File: src/rtl/sd_decimator.sv
// Sinc1 (count-of-ones) decimator for a 1-bit sigma-delta bitstream over windows of 2^RES clocks.
// Optional two-window averaging is enabled by defining SD_DECIM_AVG2_EN.
module sd_decimator #(
    parameter int unsigned RES        = 8,
    parameter int unsigned SETTLE_WIN = 1
) (
    input  logic           clk,
    input  logic           rst,
    input  logic           conv,
    input  logic           sd_in,
    output logic [RES-1:0] dout,
    output logic           dout_valid,
    output logic           busy,
    output logic           ovr
);

    localparam int unsigned ACC_W  = RES + 1;
    localparam int unsigned SCNT_W = (SETTLE_WIN > 0) ? $clog2(SETTLE_WIN + 1) : 1;
    localparam logic [ACC_W-1:0]  FULL      = ACC_W'(1) << RES;
    localparam logic [RES-1:0]    WIN_LAST  = '1;
    localparam logic [RES-1:0]    DOUT_MAX  = '1;
    localparam logic [SCNT_W-1:0] SCNT_LAST = SCNT_W'(SETTLE_WIN - 1);

    typedef enum logic [1:0] {
        IDLE   = 2'd0,
        SETTLE = 2'd1,
        RUN    = 2'd2
    } state_t;

    state_t            state, state_nxt;
    logic [ACC_W-1:0]  acc, acc_nxt;
    logic [RES-1:0]    wcnt, wcnt_nxt;
    logic [SCNT_W-1:0] scnt, scnt_nxt;
    logic [RES-1:0]    dout_nxt;
    logic              valid_nxt, ovr_nxt, busy_nxt;
    logic [ACC_W-1:0]  count;
    logic              win_end;

`ifdef SD_DECIM_AVG2_EN
    logic [ACC_W-1:0] c_prev, c_prev_nxt;
    logic             prev_vld, prev_vld_nxt;
    logic [ACC_W:0]   pair_sum;
    logic [ACC_W-1:0] pair_avg;
`endif

    always_ff @(posedge clk) begin
        if (rst) begin
            state      <= IDLE;
            acc        <= '0;
            wcnt       <= '0;
            scnt       <= '0;
            dout       <= '0;
            dout_valid <= 1'b0;
            ovr        <= 1'b0;
            busy       <= 1'b0;
`ifdef SD_DECIM_AVG2_EN
            c_prev     <= '0;
            prev_vld   <= 1'b0;
`endif
        end else begin
            state      <= state_nxt;
            acc        <= acc_nxt;
            wcnt       <= wcnt_nxt;
            scnt       <= scnt_nxt;
            dout       <= dout_nxt;
            dout_valid <= valid_nxt;
            ovr        <= ovr_nxt;
            busy       <= busy_nxt;
`ifdef SD_DECIM_AVG2_EN
            c_prev     <= c_prev_nxt;
            prev_vld   <= prev_vld_nxt;
`endif
        end
    end

    // Next-state and datapath; conv low in SETTLE/RUN aborts the partial window.
    always_comb begin
        state_nxt = state;
        acc_nxt   = acc;
        wcnt_nxt  = wcnt;
        scnt_nxt  = scnt;
        dout_nxt  = dout;
        valid_nxt = 1'b0;
        ovr_nxt   = ovr;
        count     = acc + ACC_W'(sd_in);
        win_end   = (wcnt == WIN_LAST);
`ifdef SD_DECIM_AVG2_EN
        c_prev_nxt   = c_prev;
        prev_vld_nxt = prev_vld;
        pair_sum     = {1'b0, c_prev} + {1'b0, count};
        pair_avg     = pair_sum[ACC_W:1];
`endif

        unique case (state)
            IDLE: begin
                if (conv) begin
                    state_nxt = (SETTLE_WIN == 0) ? RUN : SETTLE;
                    acc_nxt   = '0;
                    wcnt_nxt  = '0;
                    scnt_nxt  = '0;
                end
            end

            SETTLE, RUN: begin
                if (!conv) begin
                    state_nxt = IDLE;
                    acc_nxt   = '0;
                    wcnt_nxt  = '0;
                    scnt_nxt  = '0;
`ifdef SD_DECIM_AVG2_EN
                    c_prev_nxt   = '0;
                    prev_vld_nxt = 1'b0;
`endif
                end else begin
                    acc_nxt  = count;
                    wcnt_nxt = wcnt + RES'(1);
                    if (win_end) begin
                        acc_nxt = '0;
                        if (state == SETTLE) begin
                            if (scnt == SCNT_LAST) begin
                                state_nxt = RUN;
                                scnt_nxt  = '0;
                            end else begin
                                scnt_nxt = scnt + SCNT_W'(1);
                            end
                        end else begin
`ifdef SD_DECIM_AVG2_EN
                            // First RUN window only primes c_prev.
                            c_prev_nxt   = count;
                            prev_vld_nxt = 1'b1;
                            if (prev_vld) begin
                                dout_nxt  = pair_avg[RES] ? DOUT_MAX : pair_avg[RES-1:0];
                                ovr_nxt   = (c_prev == FULL) || (count == FULL);
                                valid_nxt = 1'b1;
                            end
`else
                            dout_nxt  = (count == FULL) ? DOUT_MAX : count[RES-1:0];
                            ovr_nxt   = (count == FULL);
                            valid_nxt = 1'b1;
`endif
                        end
                    end
                end
            end

            default: begin
                state_nxt = IDLE;
                acc_nxt   = '0;
                wcnt_nxt  = '0;
                scnt_nxt  = '0;
            end
        endcase

        busy_nxt = (state_nxt != IDLE);
    end

endmodule

File: config.mk
export PLATFORM = ihp-sg13g2
export DESIGN_NAME = sd_decimator
export DESIGN_NICKNAME = d
export VERILOG_FILES = /design/src/rtl/sd_decimator.sv
export SDC_FILE = /design/constraint.sdc
export NUM_CORES = 1
export LEC_CHECK = 0
export BUFFER_PORTS_ARGS = -buffer_cell sg13g2_buf_2
export CELL_PAD_IN_SITES_DETAIL_PLACEMENT = 1
export CELL_PAD_IN_SITES_GLOBAL_PLACEMENT = 2
export CORE_ASPECT_RATIO = 2
export CORE_MARGIN = 25
export CORE_UTILIZATION = 32
export DETAILED_ROUTE_END_ITERATION = 10
export PLACE_DENSITY = 0.76
export SETUP_SLACK_MARGIN = 0.4
export SLEW_MARGIN = 20
export SYNTH_ARGS = -nofsm -noshare
export SYNTH_HDL_FRONTEND = slang
export SYNTH_SLANG_ARGS = --single-unit
File: constraint.sdc
create_clock -name clk -period 1.25 [get_ports clk]
set_input_delay 0.25 -clock clk [delete_from_list [all_inputs] [get_ports clk]]
set_output_delay 0.25 -clock clk [all_outputs]
set_load 0.05 [all_outputs]
==> flow_summary_export.csv <==
group,metric,value,unit
clock_network,tritoncts,"built",
power,power.net_switching,350.7,uW
critical_path,timing.critical_path.to_type,"flip-flop",
global_routing,grt_usage,4.679,%
final_layout,area_delta_synth_final,34.38,%
sta,min_period_over_period,91.37,%
critical_path,crit_path_end,"dout[5]",
critical_path,regToRegEndpoint,"dout[5]",
floorplanning,die_height,187.2,um
critical_path,worst-setup-path-type,"reg2reg",
clock_network,ctsLongestPathBuffers,2,
synth,synthesized_area_per_cell,15.62,um2
drt,wl_metal2,4705,um
run_status,outcome,"completed",
placement,dp_hpwl,5296,um
synth,synthTopCellsByArea,"sg13g2_dfrbpq_1, sg13g2_a21oi_1, sg13g2_a221oi_1",
drt,routed_wl,7088,um
sta,finalSetupTns,0,ns
placement,portBuffers,14,
drt,antenna_viol_nets_final,0,
critical_path,ff2ff_setup_slack,0.11,ns
clock_network,cts-buffers-inserted,9,
power,pwr_density_cell,496.0,mW/mm2
final_layout,final_layout_size_suffix_gt1_share,21.38,%
critical_path,timing.critical_path.arrival,1.23,ns
floorplanning,initial_core_util,33.42,%
global_routing,grt_first_pass_wirelength,10960,um
sta,tightest_slew,0.2046,ns
clock_network,clk_latency,0.22,ns
drt,wl_metal4,236,um
floorplanning,dieArea,0.02221,mm2
placement,gp_congestion,0.4625,
sta,rsz_0062_raised_after_global_routing,"true",
synth,postSynthRegisterBits,30,
synth,synth_cell_count_leaders,"sg13g2_dfrbpq_1, sg13g2_inv_1, sg13g2_a21oi_1, sg13g2_nand3_1, sg13g2_nor2_1",
global_routing,grt_max_degree,9,
sta,setup_viol,0,
final_layout,area_used_by_multi_input_combinational_logic,0.001430,mm2
clock_network,cts.root.buffer_cell,"sg13g2_buf_4",
global_routing,antenna_violations_before_repair,0,
floorplanning,tapcell.inserted,0,
power,power.switching_fraction,17.46,%
power,power.static_leakage,298.8,nW
drt,drt_iter0_markers,111,
synth,post_synthesis_cell_area,0.003014,mm2
clock_network,clkSlewWorstSetupHoldPaths,0.04,ns
critical_path,worstSetupStartpoint,"wcnt[0]",
job,timing.max_cap.violations,0,
synth,synthCells,193,
synth,synth.most_common_cell,"sg13g2_dfrbpq_1",
clock_network,h-tree-depth,3,
hold_path,min_path_type,"in2reg",
drt,tritonroute_pass_1_iters,4,
critical_path,worstPathMaxFanout,8,
synth,synth_area_leader_cell,"sg13g2_dfrbpq_1",
floorplanning,top_level_ports,15,
critical_path,regToRegStartpoint,"wcnt[0]",
clock_network,cts_num_sinks,30,
sta,postLayoutSetupSlackWorst,0.1078,ns
sta,slew_headroom,91.84,%
floorplanning,core_area,0.009018,mm2
synth,synth.yosys.warnings,1,
power,clockPowerShare,27.6,%
synth,part_of_the_yosys_area_used_for_sequential_elements,48.77,%
final_layout,antennaDiodeCount,0,
sta,final_max_slew_viols,0,
sta,drv_fanout,0,
drt,detailroute.via_count,1644,
floorplanning,dieWidth,118.6,um
synth,synth_top_flop_cell,"sg13g2_dfrbpq_1",
final_layout,util_after_layout,44.91,%
critical_path,reg2reg_depth,6,
synth,synth_cell_types,26,
placement,dpl_worst_slack,0.04007,ns
global_routing,remaining_global_route_overflow,0,
drt,drc,0,
critical_path,critPathLaunchType,"flip-flop",
drt,post_drt_via_cell_ratio,5.669,
final_layout,final-seq-area,0.001488,mm2
drt,wl_per_cell,24.44,um
synth,synth_top_area_share,48.77,%
critical_path,required_arrival_time_at_the_worst_endpoint,1.34,ns
power,ir_worst_vdd,3.302,mV
sta,clock-skew-final,0.005978,ns
sta,finalHoldViolCount,0,
drt,detailroute.wirelength.metal3,2145,um
floorplanning,floorplan.rows,35,
power,combPwrFrac,6.0,%
global_routing,grt_pass1_vias,1611,
final_layout,fillers,662,
sta,timing.fmax,875.5,MHz
final_layout,fin_nets,291,
sta,final_period_minus_worst_setup_slack,1.142,ns
power,seq_power_share,66.4,%
power,internal_power,1.658,mW
cell usage in the layout, fill, tap and decap left out, types with 12 or more instances in the layout:
master	count
sg13g2_buf_1	34
sg13g2_tiehi	30
sg13g2_inv_1	20
sg13g2_dfrbpq_1	20
sg13g2_buf_2	20
sg13g2_nand3_1	16
sg13g2_a21oi_1	15
sg13g2_nor2_1	13
sg13g2_buf_4	13
sg13g2_nand2_1	12
logic make-up after synthesis:
logic type | Yosys count | synth area share [%]
flops | 30 | 48.77
other cells | 1 | 0.2408
compound gates | 38 | 13.60
xor+xnor | 7 | 3.372
buf+inv | 27 | 5.479
simple gates | 90 | 28.54
layer usage:
metal,share of wire (%),global-route usage [%],vias to the layer above
Metal1,-,-,875
Metal2,66,14.80,734
Metal3,30,4.972,35
Metal4,3.3,0.04130,0
Metal5,0,0,-
repair_timing:
item	in CTS	in global routing
setup endpoints to repair	31	38
setup buffers	12	8
pin swaps	27	20
gates resized for setup	16	23
hold buffers	0	0
power by group through the flow:
stage	Combinational, mW	Clock [mW]	Sequential [mW]
3_3_place_gp	0.109	0	1.35
6_report	0.120	0.554	1.33
5_1_grt	0.134	0.619	1.33
3_5_place_dp	0.109	0	1.35
4_1_cts	0.118	0.575	1.33
2_1_floorplan	0.0719	0	1.35
final cells by class:
type	instances	area share, %
multi-input combinational	135	35.30
clock buffer	12	3.763
clock inverter	2	0.2688
timing repair buffer	63	16.13
inverter	18	2.419
sequential	30	36.74
tie	30	5.376
critical path, stage by stage (launching register included):
cell and delay, ns:
sg13g2_dfrbpq_2 0.19, sg13g2_and4_2 0.20, sg13g2_nand4_1 0.11, sg13g2_buf_2 0.12
sg13g2_nor4_2 0.20, sg13g2_buf_8 0.14, sg13g2_a221oi_1 0.07
sequential cells by signal, indices dropped and copies added, names as in the netlist:
name and flops:
wcnt 8, dout_valid 1, busy 1, acc 9, state 2, ovr 1
dout 8
stage by stage:
| stage | hold slack, ns | instances | area, um2 | power [mW] |
|---|---|---|---|---|
| 6_report | 0.2105 | 290 | 4050 | 2.009 |
| 5_1_grt | 0.2043 | 290 | 4050 | 2.087 |
| 4_1_cts | 0.2028 | 282 | 3888 | 2.026 |
| 3_5_place_dp | 0.2981 | 256 | 3544 | 1.457 |
| 3_3_place_gp | 0.2951 | 256 | 3544 | 1.457 |
| 2_1_floorplan | 0.2966 | 222 | 3290 | 1.420 |
worst min-delay path by stage:
stage	slack (ns)	end	from	cells after the start
final	0.21	dout[2]	rst	2
after global routing	0.20	wcnt[1]	rst	2
after CTS	0.20	dout[2]	rst	2
after detailed placement	0.30	dout[4]	dout[4]	2
after global placement	0.30	dout[0]	dout[0]	2
after floorplan	0.30	wcnt[7]	wcnt[7]	2
Note: power is estimated with default switching activity, not from simulation.
